## src/rtl/control_sequencer_pkg.sv

```systemverilog
// Shared types and constants for the hardwired control sequencer.
// Holds the step-machine state enum, opcode values, IR field positions and the opcode class decoder.
package control_sequencer_pkg;

  typedef enum logic [3:0] {
    ST_RST, ST_T0, ST_T1, ST_T2, ST_T3, ST_T4, ST_T5, ST_T6, ST_HALT
  } state_t;

  typedef enum logic [2:0] {
    CL_ALU, CL_MUL, CL_DIV, CL_MFHI, CL_MFLO, CL_HALT, CL_ILL
  } op_class_t;

  localparam logic [4:0] OP_ALU_LAST = 5'h09;
  localparam logic [4:0] OP_MUL      = 5'h0F;
  localparam logic [4:0] OP_DIV      = 5'h10;
  localparam logic [4:0] OP_MFHI     = 5'h11;
  localparam logic [4:0] OP_MFLO     = 5'h12;
  localparam logic [4:0] OP_HALT     = 5'h1F;

  localparam int OPC_MSB = 31;
  localparam int OPC_LSB = 27;
  localparam int RA_MSB  = 26;
  localparam int RA_LSB  = 23;
  localparam int RB_MSB  = 22;
  localparam int RB_LSB  = 19;
  localparam int RC_MSB  = 18;
  localparam int RC_LSB  = 15;

  function automatic op_class_t decode_class(input logic [4:0] op);
    if (op <= OP_ALU_LAST) return CL_ALU;
    case (op)
      OP_MUL:  return CL_MUL;
      OP_DIV:  return CL_DIV;
      OP_MFHI: return CL_MFHI;
      OP_MFLO: return CL_MFLO;
      OP_HALT: return CL_HALT;
      default: return CL_ILL;
    endcase
  endfunction

endpackage

```

## src/rtl/control_sequencer_reg_select_decode.sv

```systemverilog
// 4-bit register index to 16-bit one-hot select.
// Purely combinational, no handshake.
module reg_select_decode (
  input  logic [3:0]  idx,
  output logic [15:0] onehot
);

  assign onehot = 16'h0001 << idx;

endmodule

```

## src/rtl/control_sequencer.sv

```systemverilog
// Fetch/execute step machine (T0..T6) driving every datapath strobe; optional illegal-opcode trap via CTRL_ILLEGAL_TRAP_EN.
// Latency ALU 6, mul/div 7, mfhi/mflo/nop 4 cycles; T1 stalls with Read held until mem_ready.
module control_sequencer
  import control_sequencer_pkg::*;
(
  input  logic        clock,
  input  logic        clear,
  input  logic [31:0] ir,
  input  logic        mem_ready,
  output logic [15:0] Rin,
  output logic [15:0] Rout,
  output logic        PCin,
  output logic        PCout,
  output logic        IRin,
  output logic        Yin,
  output logic        MDRin,
  output logic        MDRout,
  output logic        MARin,
  output logic        HIin,
  output logic        HIout,
  output logic        LOin,
  output logic        LOout,
  output logic        Zlowin,
  output logic        Zhighin,
  output logic        Zlowout,
  output logic        Zhighout,
  output logic [3:0]  ALUop,
  output logic        ALU_MUL,
  output logic        ALU_DIV,
  output logic        IncPC,
  output logic        Read,
  output logic        instr_done,
`ifdef CTRL_ILLEGAL_TRAP_EN
  output logic        illegal,
`endif
  output logic        halted
);

  state_t      state;
  op_class_t   cls;
  logic [15:0] ra_oh, rb_oh, rc_oh;
  logic        ir_unused;

  assign cls       = decode_class(ir[OPC_MSB:OPC_LSB]);
  assign ir_unused = ^ir[RC_LSB-1:0];

  reg_select_decode u_dec_ra (.idx(ir[RA_MSB:RA_LSB]), .onehot(ra_oh));
  reg_select_decode u_dec_rb (.idx(ir[RB_MSB:RB_LSB]), .onehot(rb_oh));
  reg_select_decode u_dec_rc (.idx(ir[RC_MSB:RC_LSB]), .onehot(rc_oh));

  always_ff @(posedge clock) begin
    if (clear) begin
      state   <= ST_RST;
`ifdef CTRL_ILLEGAL_TRAP_EN
      illegal <= 1'b0;
`endif
    end else begin
      case (state)
        ST_RST: state <= ST_T0;
        ST_T0:  state <= ST_T1;
        ST_T1:  if (mem_ready) state <= ST_T2;
        ST_T2:  state <= ST_T3;
        ST_T3: begin
          case (cls)
            CL_ALU, CL_MUL, CL_DIV: state <= ST_T4;
            CL_HALT:                state <= ST_HALT;
`ifdef CTRL_ILLEGAL_TRAP_EN
            CL_ILL: begin
              state   <= ST_HALT;
              illegal <= 1'b1;
            end
`endif
            default:                state <= ST_T0;
          endcase
        end
        ST_T4:  state <= ST_T5;
        ST_T5:  state <= (cls == CL_MUL || cls == CL_DIV) ? ST_T6 : ST_T0;
        ST_T6:  state <= ST_T0;
        ST_HALT: state <= ST_HALT;
        default: state <= ST_RST;
      endcase
    end
  end

  // Decoded combinationally: the T1 handshake strobes must land in the same cycle mem_ready is seen.
  always_comb begin
    Rin = '0; Rout = '0; ALUop = '0;
    PCin = 1'b0; PCout = 1'b0; IRin = 1'b0; Yin = 1'b0; MDRin = 1'b0; MDRout = 1'b0;
    MARin = 1'b0; HIin = 1'b0; HIout = 1'b0; LOin = 1'b0; LOout = 1'b0;
    Zlowin = 1'b0; Zhighin = 1'b0; Zlowout = 1'b0; Zhighout = 1'b0;
    ALU_MUL = 1'b0; ALU_DIV = 1'b0; IncPC = 1'b0; Read = 1'b0; instr_done = 1'b0; halted = 1'b0;
    case (state)
      ST_T0: begin
        PCout = 1'b1; MARin = 1'b1; IncPC = 1'b1; Zlowin = 1'b1;
      end
      ST_T1: begin
        Read = 1'b1;
        if (mem_ready) begin
          Zlowout = 1'b1; PCin = 1'b1; MDRin = 1'b1;
        end
      end
      ST_T2: begin
        MDRout = 1'b1; IRin = 1'b1;
      end
      ST_T3: begin
        case (cls)
          CL_ALU, CL_MUL, CL_DIV: begin
            Rout = rb_oh; Yin = 1'b1;
          end
          CL_MFHI: begin
            HIout = 1'b1; Rin = ra_oh; instr_done = 1'b1;
          end
          CL_MFLO: begin
            LOout = 1'b1; Rin = ra_oh; instr_done = 1'b1;
          end
`ifdef CTRL_ILLEGAL_TRAP_EN
          CL_ILL: instr_done = 1'b0;
`endif
          default: instr_done = 1'b1;
        endcase
      end
      ST_T4: begin
        Rout   = rc_oh;
        Zlowin = 1'b1;
        if (cls == CL_MUL) begin
          ALU_MUL = 1'b1; Zhighin = 1'b1;
        end else if (cls == CL_DIV) begin
          ALU_DIV = 1'b1; Zhighin = 1'b1;
        end else begin
          ALUop = ir[OPC_LSB+3:OPC_LSB];
        end
      end
      ST_T5: begin
        Zlowout = 1'b1;
        if (cls == CL_MUL || cls == CL_DIV) begin
          LOin = 1'b1;
        end else begin
          Rin = ra_oh; instr_done = 1'b1;
        end
      end
      ST_T6: begin
        Zhighout = 1'b1; HIin = 1'b1; instr_done = 1'b1;
      end
      ST_HALT: halted = 1'b1;
      default: ;
    endcase
  end

endmodule
```

## config.mk

```make
export PLATFORM = asap7
export DESIGN_NAME = control_sequencer
export DESIGN_NICKNAME = d
export VERILOG_FILES = /design/src/rtl/control_sequencer_pkg.sv /design/src/rtl/control_sequencer_reg_select_decode.sv /design/src/rtl/control_sequencer.sv
export SDC_FILE = /design/constraint.sdc
export NUM_CORES = 1
export LEC_CHECK = 0
export ABC_AREA = 1
export ABC_CLOCK_PERIOD_IN_PS = 310
export BUFFER_PORTS_ARGS = -buffer_cell BUFx4_ASAP7_75t_R
export CORE_ASPECT_RATIO = 1.25
export CORE_MARGIN = 1.2
export CORE_UTILIZATION = 55
export CORNER = TC
export DETAILED_ROUTE_END_ITERATION = 10
export PLACE_DENSITY_LB_ADDON = 0.08
export SETUP_SLACK_MARGIN = 15.0
export SLEW_MARGIN = 40
export SYNTH_ARGS = -nofsm -noshare
export SYNTH_HDL_FRONTEND = slang
export SYNTH_HIERARCHICAL = 1
export SYNTH_MINIMUM_KEEP_SIZE = 0
export SYNTH_SLANG_ARGS = --single-unit
```

## constraint.sdc

```tcl
# times in ps, capacitances in fF
create_clock -name clock -period 310 [get_ports clock]
set_input_delay 15.5 -clock clock [delete_from_list [all_inputs] [get_ports clock]]
set_output_delay 15.5 -clock clock [all_outputs]
set_load 0.5 [all_outputs]
```

==> results of run 1 <==
timing repair:
action / CTS / global route
resized for setup: 2 / 3
setup buffers: 3 / 9
pin swaps: 1 / 1
endpoints found under the hold margin: 0 / 2
cloned: 0 / 0
hold buffers: 0 / 1
setup endpoints to repair: 32 / 24
critical path: cells and delay by family (launching register included):
family / cells / cell delay (ps)
buffers and inverters: 3 / 71
AOI/OAI and AO/OA: 1 / 13
DFF: 1 / 60
and+or+nand+nor: 4 / 82
worst min-delay path by stage:
stage	cells past startpoint	slack (ps)	from	end
global route	3	14	mem_ready	state[0]
detailed placement	2	37	clear	state[3]
floorplan	1	10	clear	state[1]
CTS	2	0.02	clear	state[3]
global placement	2	37	clear	state[1]
finish	3	12	mem_ready	state[0]
routing by layer:
metal	global-route usage (%)	up-vias
M1	-	967
M2	14.1	1140
M3	16.2	112
M4	2.79	37
M5	3.29	0
M6	0	0
M7	0	-
power by group through the flow:
stage	logic (mW)	clock network (mW)	registers (mW)
global route	0.0732	0.0166	0.0192
floorplan	0.0556	0	0.0199
CTS	0.0676	0.0159	0.0191
global placement	0.0667	0	0.0194
finish	0.0697	0.0157	0.0191
detailed placement	0.0674	0	0.0195
placed cells by master (no fill, tap or decap):
cell type / n
DFFHQNx1_ASAP7_75t_R: 4
BUFx3_ASAP7_75t_R: 9
INVx1_ASAP7_75t_R: 49
BUFx4_ASAP7_75t_R: 76
INVx2_ASAP7_75t_R: 5
AOI21x1_ASAP7_75t_R: 24
NAND2x1_ASAP7_75t_R: 34
NOR2x1_ASAP7_75t_R: 33
NOR3x1_ASAP7_75t_R: 21
OR3x1_ASAP7_75t_R: 1
OA21x2_ASAP7_75t_R: 1
AND3x4_ASAP7_75t_R: 1
NAND3x1_ASAP7_75t_R: 7
NOR2x2_ASAP7_75t_R: 6
NAND2x2_ASAP7_75t_R: 8
AO21x1_ASAP7_75t_R: 1
AND2x2_ASAP7_75t_R: 7
AND3x1_ASAP7_75t_R: 9
AND4x1_ASAP7_75t_R: 5
INVx8_ASAP7_75t_R: 1
BUFx2_ASAP7_75t_R: 4
INVx3_ASAP7_75t_R: 6
OAI21x1_ASAP7_75t_R: 24
BUFx6f_ASAP7_75t_R: 5
cells by family (layout without fill, tap and decap cells):
family / after synthesis / after routing
flip-flops: 4 / 4
buffers and inverters: 85 / 155
AND/OR/NAND/NOR: 132 / 132
AO/OA/AOI/OAI: 50 / 50
cell type report:
cell class	count	area, um2	share of cell area [%]
clock buffer	3	0.219	0.611
inverter	61	3.02	8.44
multi-input combinational	182	20.4	57.0
sequential	4	1.17	3.26
tap	56	1.63	4.57
timing repair buffer	91	9.35	26.1
==> results.md, run 1 <==
* Run status: completed
* Critical path required time at 295 ps
* Seq/Total Area, Yosys at 4.18%
* Total Neg Setup Slack at 0 ps
* Type of the most critical hold path: in2reg
* Vert. Die Dim at 10.4 um
* Max rail drop VDD at 0.000850 V
* Worst setup EP type: output pin
* Worst-case clock skew at 1.15 ps
* Crit share post-route at 90.6%
* Compound-Gate Fraction of Synth Area at 20.7%
* Register bit count reported by yosys at 4
* Number of warning messages in the yosys log at 35
* CTS clk-pin slew, worst paths at 10 ps
* Synth area leader: NOR3x1_ASAP7_75t_R
* Top FF cell, synth: DFFHQNx1_ASAP7_75t_R
* Global Route Usage Sum at 7.54%
* Highest metal layer used by the detailed router: M5
* Worst-case setup slack after placement at 40.0 ps
* Startpoint class of the critical path: register
* Cell area after placement at 34.0 um2
* Average cell area after synthesis at 0.103 um2
* Slew Limit Headroom at 84.0%
* Flip-flop count of the largest register, all copies and words added at 4
* M3 wirelength from detailed routing at 294 um
* Total overflow reported by the global router at 0
* Dominant combinational cell family by area after synthesis: simple AND/OR/NAND/NOR gates
* Initial detailed-routing violation count at 22
* Number of antenna repair diodes at 0
* Most frequent cell after synthesis: INVx1_ASAP7_75t_R
* Cell Chain, Critical Path: INVx2, NOR2x2, NAND2x1, NOR2x2, NAND2x2, BUFx6f, AOI21x1, BUFx4
* Post-route standard cell area excluding fillers at 35.8 um2
* Max Freq at 3560 MHz
* M2 wire length at 180 um
* FFs w/ async S/R, synth at 0%
* Crit Reg-Reg Endpoint: state[1]
* Synth top area share at 12.1%
* Final instance count without filler cells at 397
* Number of inserted filler cells in the final layout at 283
* Total Die Area at 90.9 um2
* Fin util at 74.9%
* Adder-cell share of the synthesized area at 0%
* Sum of M4 wire segment lengths after detailed routing at 54 um
* Biggest area contributors in the synthesized netlist: NOR3x1_ASAP7_75t_R (12%), NAND2x1_ASAP7_75t_R (11%), NOR2x1_ASAP7_75t_R (10%)
* Clock group share of total power at 15.0%
* Initial core utilization at 58.5%
* Clock latency reported for the late side of the worst-skew pair at 34 ps
* Length in cells of the worst reg-to-reg path at 7
* Fraction of power consumed by combinational cells at 66.7%
* Area fraction in and, or, nand and nor cells after synthesis at 51.9%
* Worst reg2reg startpoint: state[3]
* H-Tree Level Count at 1
* Final critical-path required period at 281 ps
* Hold slack final at 12.2 ps
* Via count of the first global-routing pass at 2175
* CTS buffer count at 3
* Crit-path max cell delay at 60 ps
* Slowest cell on crit path: DFFHQNx1_ASAP7_75t_R
* Cell count after placement at 381
* Global-route wire length before repair at 929 um
* Switching part of the total at 47.2%
* Clock buffer depth at 2
* Transition time at the pin with the least slew margin at 51.3 ps
* Post-layout net count at 378
* R2r setup slk at 106 ps
* Gpl congestion at 0.516
* Highest net fanout along the worst path at 11
* Detailed Routing Iterations Pass 1 at 2
* Unrepaired setup endpoints after global routing: false
* Top reg by flops: state
* Floorplan row count at 28
* Per-cell routed wire length at 1.41 um
* CP most frequent cell: NOR2x2_ASAP7_75t_R
* Unique masters post-synth at 24
* Mapped Nets at 306
* Total power density per cell area at 2920 nW/um2
* Routed Wire Length at 561 um
* Max-Cap Viols at 0
* Arrival time at the worst endpoint at 266 ps
* Post-synth top cells: INVx1_ASAP7_75t_R (49), NAND2x1_ASAP7_75t_R (36), NOR2x1_ASAP7_75t_R (33), AOI21x1_ASAP7_75t_R (24), OAI21x1_ASAP7_75t_R (24)
* Detail Route Antenna Nets at 0
* CP startpoint: state[3]
* Number of remaining DRC errors at 0
* Die outline width at 8.77 um
* Detail Placement HPWL at 492 um
* Xor and xnor fraction of the mapped netlist area at 0%
* TritonCTS clock tree: done
* Synthesis-to-finish area growth at 28.1%
* Final Max Tran Viols at 0
* Top-Level Pins at 92
* Leakage power at 37.8 nW
* Largest net degree at the start of global routing at 23
* Switching power of the nets at 0.0493 mW
* Largest registers: state (4)
* Fraction of final layout cells sized beyond drive strength 1 at 37.8%
* Cell Area, Synth at 27.9 um2
* Overall power at 0.104 mW
* Syn Inst Count at 271
* Final critical-path setup slack at 29.0 ps
* Design internal power at 0.0551 mW
* Root buffer selected by CTS: BUFx2_ASAP7_75t_R
* Core area at 47.8 um2
* Via count at 2256
* Detail-routed via count per cell at 5.68
* Capturing instance or port of the critical path: Rin[6]
* Clock sink total at 4
* Number of port buffers at 76
* Setup CP Type: reg2out
* Final setup viols at 0
* Sequential group share of total power at 18.3%
* Final Hold Viols at 0
No activity file was read; power rests on OpenSTA's default activity.
==> run 2, diff against run 1 <==
- ABC_AREA: 1 -> default
- CORE_UTILIZATION: 55 -> 52
==> results.md, run 2 <==
* Cell Chain, Critical Path: AND2x4, AND5x2, AO32x2, BUFx6f, AND2x2, BUFx4
* Commonest cells after routing, fill and taps aside: BUFx4_ASAP7_75t_R (76), AND4x2_ASAP7_75t_R (29), AND2x2_ASAP7_75t_R (18), AND3x2_ASAP7_75t_R (18), AO32x1_ASAP7_75t_R (16)
* Vert. Die Dim at 9.75 um
* Total power density per cell area at 3010 nW/um2
* Number of warning messages in the yosys log at 35
* Final instance count without filler cells at 305
* Largest net degree at the start of global routing at 19
* Global-route wire length before repair at 837 um
* Fraction of power consumed by combinational cells at 61.9%
* Largest registers: state (4)
* Switching power of the nets at 0.0342 mW
* Initial core utilization at 54.8%
* Crit share post-route at 92.8%
* Highest net fanout along the worst path at 8
* Unrepaired setup endpoints after global routing: false
* Root buffer selected by CTS: BUFx2_ASAP7_75t_R
* Detail Route Antenna Nets at 0
* Final critical-path required period at 288 ps
* Startpoint class of the critical path: register
* Total Neg Setup Slack at 0 ps
* Clock latency reported for the late side of the worst-skew pair at 34 ps
* Switching part of the total at 39.4%
* Fraction of final layout cells sized beyond drive strength 1 at 77.1%
* CTS clk-pin slew, worst paths at 9 ps
* Crit-path max cell delay at 63 ps
* CTS buffer count at 3
* Max rail drop VDD at 0.00239 V
* Clock buffer depth at 2
* Initial detailed-routing violation count at 23
* Die outline width at 8.28 um
* Global Route Usage Sum at 7.64%
* Synth area leader: AND4x2_ASAP7_75t_R
* Detail Placement HPWL at 412 um
* Synthesis-to-finish area growth at 28.2%
* Gpl congestion at 0.498
* Floorplan row count at 26
* Transition time at the pin with the least slew margin at 97.6 ps
* Run status: completed
* Post-synth top cells: AND4x2_ASAP7_75t_R (28), AND2x2_ASAP7_75t_R (18), AND3x2_ASAP7_75t_R (18), AO32x1_ASAP7_75t_R (16), AND3x1_ASAP7_75t_R (14)
* Max Freq at 3480 MHz
* Overall power at 0.0868 mW
* Per-cell routed wire length at 1.67 um
* Clock group share of total power at 17.6%
* Syn Inst Count at 198
* Cell Area, Synth at 22.5 um2
* Detailed Routing Iterations Pass 1 at 2
* Arrival time at the worst endpoint at 272 ps
* Most frequent cell after synthesis: AND4x2_ASAP7_75t_R
* Number of port buffers at 76
* Worst setup EP type: output pin
* Top-Level Pins at 92
* Seq/Total Area, Yosys at 5.19%
* Biggest area contributors in the synthesized netlist: AND4x2_ASAP7_75t_R (15%), AO32x1_ASAP7_75t_R (8.3%), AND3x2_ASAP7_75t_R (8.2%)
* Detail-routed via count per cell at 6.71
* Flip-flop count of the largest register, all copies and words added at 4
* Register bit count reported by yosys at 4
* Leading cell type in the layout, fill and taps excluded: BUFx4_ASAP7_75t_R
* Top reg by flops: state
* Top FF cell, synth: DFFHQNx1_ASAP7_75t_R
* FFs w/ async S/R, synth at 0%
* Via count of the first global-routing pass at 1914
* Post-layout net count at 290
* Leakage power at 36.3 nW
* Final setup viols at 0
* Total Die Area at 80.7 um2
* Clock sink total at 4
* Sequential group share of total power at 20.4%
* Core area at 40.9 um2
* TritonCTS clock tree: done
* Final Max Tran Viols at 0
* Total of hold buffers inserted after clock tree synthesis at 0
* Routed Wire Length at 509 um
* Setup CP Type: reg2out
* Worst-case clock skew at 1.03 ps
* Type of the most critical hold path: in2reg
* Average cell area after synthesis at 0.113 um2
* Mapped Nets at 233
* Max-Cap Viols at 0
* Hold slack final at 12.3 ps
* Unique masters post-synth at 34
* Final Hold Viols at 0
* H-Tree Level Count at 1
* Slew Limit Headroom at 69.5%
* Number of antenna repair diodes at 0
* Via count at 2047
* Critical path required time at 295 ps
* Synth top area share at 14.5%
* Number of remaining DRC errors at 0
* Design internal power at 0.0525 mW
* Cell count after placement at 298
* Slowest cell on crit path: DFFHQNx1_ASAP7_75t_R
* Total overflow reported by the global router at 0
## run 2: cell types whose count changed in the layout (fill, tap and decap cells not counted), sizes merged, moves of 22 or more
cell   change
AND2      +22
AND3      +22
AND4      +27
AOI21     -22
INV       -40
NAND2     -41
NOR2      -29
## run 2: what timing repair did
| item | in CTS | in global routing |
|---|---|---|
| gates cloned | 0 | 1 |
| gates resized for setup | 1 | 4 |
| setup buffers | 1 | 2 |
| endpoints found under the setup margin | 32 | 32 |
| pin swaps | 1 | 0 |
## run 2: layout make-up
class / count / area (um2)
Tap cell: 52 / 1.52
Sequential cell: 4 / 1.18
Timing Repair Buffer: 84 / 8.63
Fill cell: 240 / 12.2
Clock buffer: 3 / 0.219
Inverter: 21 / 1.46
Multi-Input combinational cell: 141 / 15.8
## run 2: worst max-delay path, delay by kind of cell, from the launching register on
family | cells | cell delay [ps]
simple gates | 3 | 92
flops | 1 | 63
buf+inv | 2 | 46
compound gates | 1 | 36
## run 2: cells by family after synthesis
kind of cell / count (synthesis) / synth area share (%)
AOI/OAI and AO/OA: 30 / 15.6
buffers and inverters: 53 / 24.6
and+or+nand+nor: 109 / 53.1
xor gates and xnor gates: 2 / 1.43
DFF: 4 / 5.19
## run 2: worst paths after layout
| check | end | from | cells past startpoint | slack (ps) |
|---|---|---|---|---|
| setup reg to reg | state[2] | state[1] | 4 | 81 |
| hold reg to reg | state[0] | state[2] | 3 | 101 |
| hold / removal | state[1] | clear | 3 | 12 |
| setup / recovery | Rin[15] | state[1] | 6 | 22 |
## run 2: power groups by stage
stage / sequential (mW) / combinational, mW / clock (mW)
finish: 0.0177 / 0.0537 / 0.0153
global route: 0.0178 / 0.0563 / 0.0167
global placement: 0.0183 / 0.0520 / 0
floorplan: 0.0178 / 0.0481 / 0
detailed placement: 0.0183 / 0.0520 / 0
CTS: 0.0180 / 0.0522 / 0.0154
## run 2: through the flow
step | worst slack [ps] | cell area, um2 | util (%)
after detailed placement | 40.4 | 28.1 | 68.6
after global placement | 38.9 | 28.1 | 68.6
after CTS | 15.8 | 28.4 | 69.5
after floorplan | 75.4 | 22.5 | -
after global routing | 15.9 | 28.8 | 70.3
final | 22.3 | 28.8 | 70.3
## run 2: routing by layer
layer | track usage (%) | wire length [um] | vias to the layer above
M6 | 0 | 0 | 0
M5 | 3.29 | 29 | 0
M7 | 0 | 0 | -
M4 | 3.93 | 64 | 40
M3 | 13.7 | 240 | 159
M2 | 16.4 | 174 | 1025
M1 | - | - | 823
==> run 3, diff against run 2 <==
- ABC_CLOCK_PERIOD_IN_PS: 310 -> 230
- CORE_UTILIZATION: 52 -> 43
- clock period: 310 -> 230 ps (I/O delays scaled with it)
==> results.md, run 3 (synthesized netlist as in run 2, its figures left out) <==
* Core area at 49.9 um2
* Worst setup EP type: output pin
* Clock latency reported for the late side of the worst-skew pair at 34 ps
* Leakage power at 51.8 nW
* Cell area after placement at 30.2 um2
* Total power density per cell area at 4000 nW/um2
* Floorplan row count at 29
* Run status: finished with violations
* Sum of M4 wire segment lengths after detailed routing at 53 um
* Detail Placement HPWL at 458 um
* Highest metal layer used by the detailed router: M5
* Largest net degree at the start of global routing at 19
* Post-route standard cell area excluding fillers at 35.5 um2
* Top-Level Pins at 92
* Total Neg Setup Slack at -1265 ps
* Arrival time at the worst endpoint at 256 ps
* Worst-case clock skew at 1.11 ps
* Startpoint class of the critical path: register
* Crit share post-route at 116%
* Clock sink total at 4
* Synthesis-to-finish area growth at 58.0%
* Clock buffer depth at 2
* Per-cell routed wire length at 1.92 um
* Leading cell type in the layout, fill and taps excluded: BUFx6f_ASAP7_75t_R
* Flip-flop count of the largest register, all copies and words added at 4
* Failing checks: setup timing
* Number of inserted filler cells in the final layout at 265
* Max Freq at 3740 MHz
* Die outline width at 8.86 um
* Max-Cap Viols at 0
* Total of hold buffers inserted after clock tree synthesis at 0
* CP startpoint: state[1]
* Type of the most critical hold path: in2reg
* Max rail drop VDD at 0.000735 V
* Global Route Usage Sum at 8.13%
* Slew Limit Headroom at 79.9%
* Cell Chain, Critical Path: AND2x4, AND5x2, AO32x2, BUFx6f, AND2x4, BUFx6f
* Detailed Routing Iterations Pass 1 at 3
* Number of remaining DRC errors at 0
* Largest registers: state (4)
* Number of antenna repair diodes at 0
* Crit-path max cell delay at 64 ps
* Gpl congestion at 0.511
* Number of port buffers at 76
* Highest net fanout along the worst path at 6
* Crit Reg-Reg Endpoint: state[2]
* Detail Route Antenna Nets at 0
* TritonCTS clock tree: done
* Initial core utilization at 45.0%
* Final setup viols at 48
* Final critical-path required period at 268 ps
* Vert. Die Dim at 10.5 um
* Unrepaired setup endpoints after global routing: true
* M3 wirelength from detailed routing at 356 um
* CTS clk-pin slew, worst paths at 10 ps
* H-Tree Level Count at 1
* Slowest cell on crit path: DFFHQNx1_ASAP7_75t_R
* Length in cells of the worst reg-to-reg path at 6
* Total area of multi-input combinational cells at 17.0 um2
* Routed Wire Length at 664 um
* Worst reg2reg startpoint: state[1]
* Fraction of final layout cells sized beyond drive strength 1 at 81.9%
* Post-layout net count at 324
* Top reg by flops: state
* Total overflow reported by the global router at 0
* Final Hold Viols at 0
* Global-route wire length before repair at 1000 um
* Via count at 2297
* Total Die Area at 92.9 um2
* CTS buffer count at 3
* Combined flip-flop and latch cell area at 1.17 um2
* M2 wire length at 217 um
* Commonest cells after routing, fill and taps aside: BUFx6f_ASAP7_75t_R (47), BUFx4_ASAP7_75t_R (31), AND4x2_ASAP7_75t_R (30), BUFx3_ASAP7_75t_R (26), AND2x4_ASAP7_75t_R (22)
* Critical path required time at 219 ps
* Capturing instance or port of the critical path: Rin[7]
* Initial detailed-routing violation count at 35
* Via count of the first global-routing pass at 2188
* Transition time at the pin with the least slew margin at 64.2 ps
* Setup CP Type: reg2out
* R2r setup slk at -4 ps
* Detail-routed via count per cell at 6.66
* Root buffer selected by CTS: BUFx2_ASAP7_75t_R
* Final critical-path setup slack at -37.5 ps
* Final Max Tran Viols at 0
run 3: power by group:
group          switching [mW]  internal (mW)  total [mW]
combinational          0.0447         0.0518      0.0966
sequential            0.00149         0.0225      0.0240
clock                 0.00810         0.0131      0.0212
run 3: critical path: cells and delay by family, from the launching register on:
kind            cells  cell delay (ps)
compound gates      1               38
buf+inv             2               39
flops               1               64
simple gates        3               79
run 3: timing repair:
action / in CTS / in global routing
pin swaps: 25 / 32
setup endpoints to repair: 55 / 61
setup buffers: 10 / 7
resized for setup: 101 / 18
cloned: 4 / 1
run 3: worst min-delay path by stage:
stage | from | end | slack, ps | cells past startpoint
after detailed placement | clear | state[1] | 45 | 3
after CTS | clear | state[1] | 8 | 3
final | clear | state[1] | 8 | 3
after global routing | clear | state[1] | 8 | 3
after floorplan | clear | state[1] | 19 | 2
after global placement | clear | state[1] | 44 | 3
run 3: final cells by class:
| type | count | area share, % |
|---|---|---|
| multi-input combinational | 141 | 47.8 |
| timing repair buffer | 118 | 39.3 |
| tap | 58 | 4.77 |
| inverter | 21 | 4.27 |
| sequential | 4 | 3.29 |
| clock buffer | 3 | 0.617 |
run 3: per-stage QoR:
stage               instances  setup slack, ps  hold WS, ps  utilization (%)  power (mW)
floorplan                 198             8.74         19.4                -      0.0894
global placement          324            -9.14         44.2             60.6       0.104
detailed placement        324            -8.57         44.8             60.6       0.104
CTS                       341            -36.6         8.06             69.7       0.140
global route              345            -44.2         7.68             71.1       0.147
finish                    345            -37.5         8.11             71.1       0.142
run 3: per-layer routing:
| layer | track usage [%] | up-vias |
|---|---|---|
| M4 | 2.36 | 51 |
| M2 | 15.8 | 1215 |
| M6 | 0 | 0 |
| M5 | 2.66 | 0 |
| M1 | - | 891 |
| M3 | 18.1 | 140 |
| M7 | 0 | - |
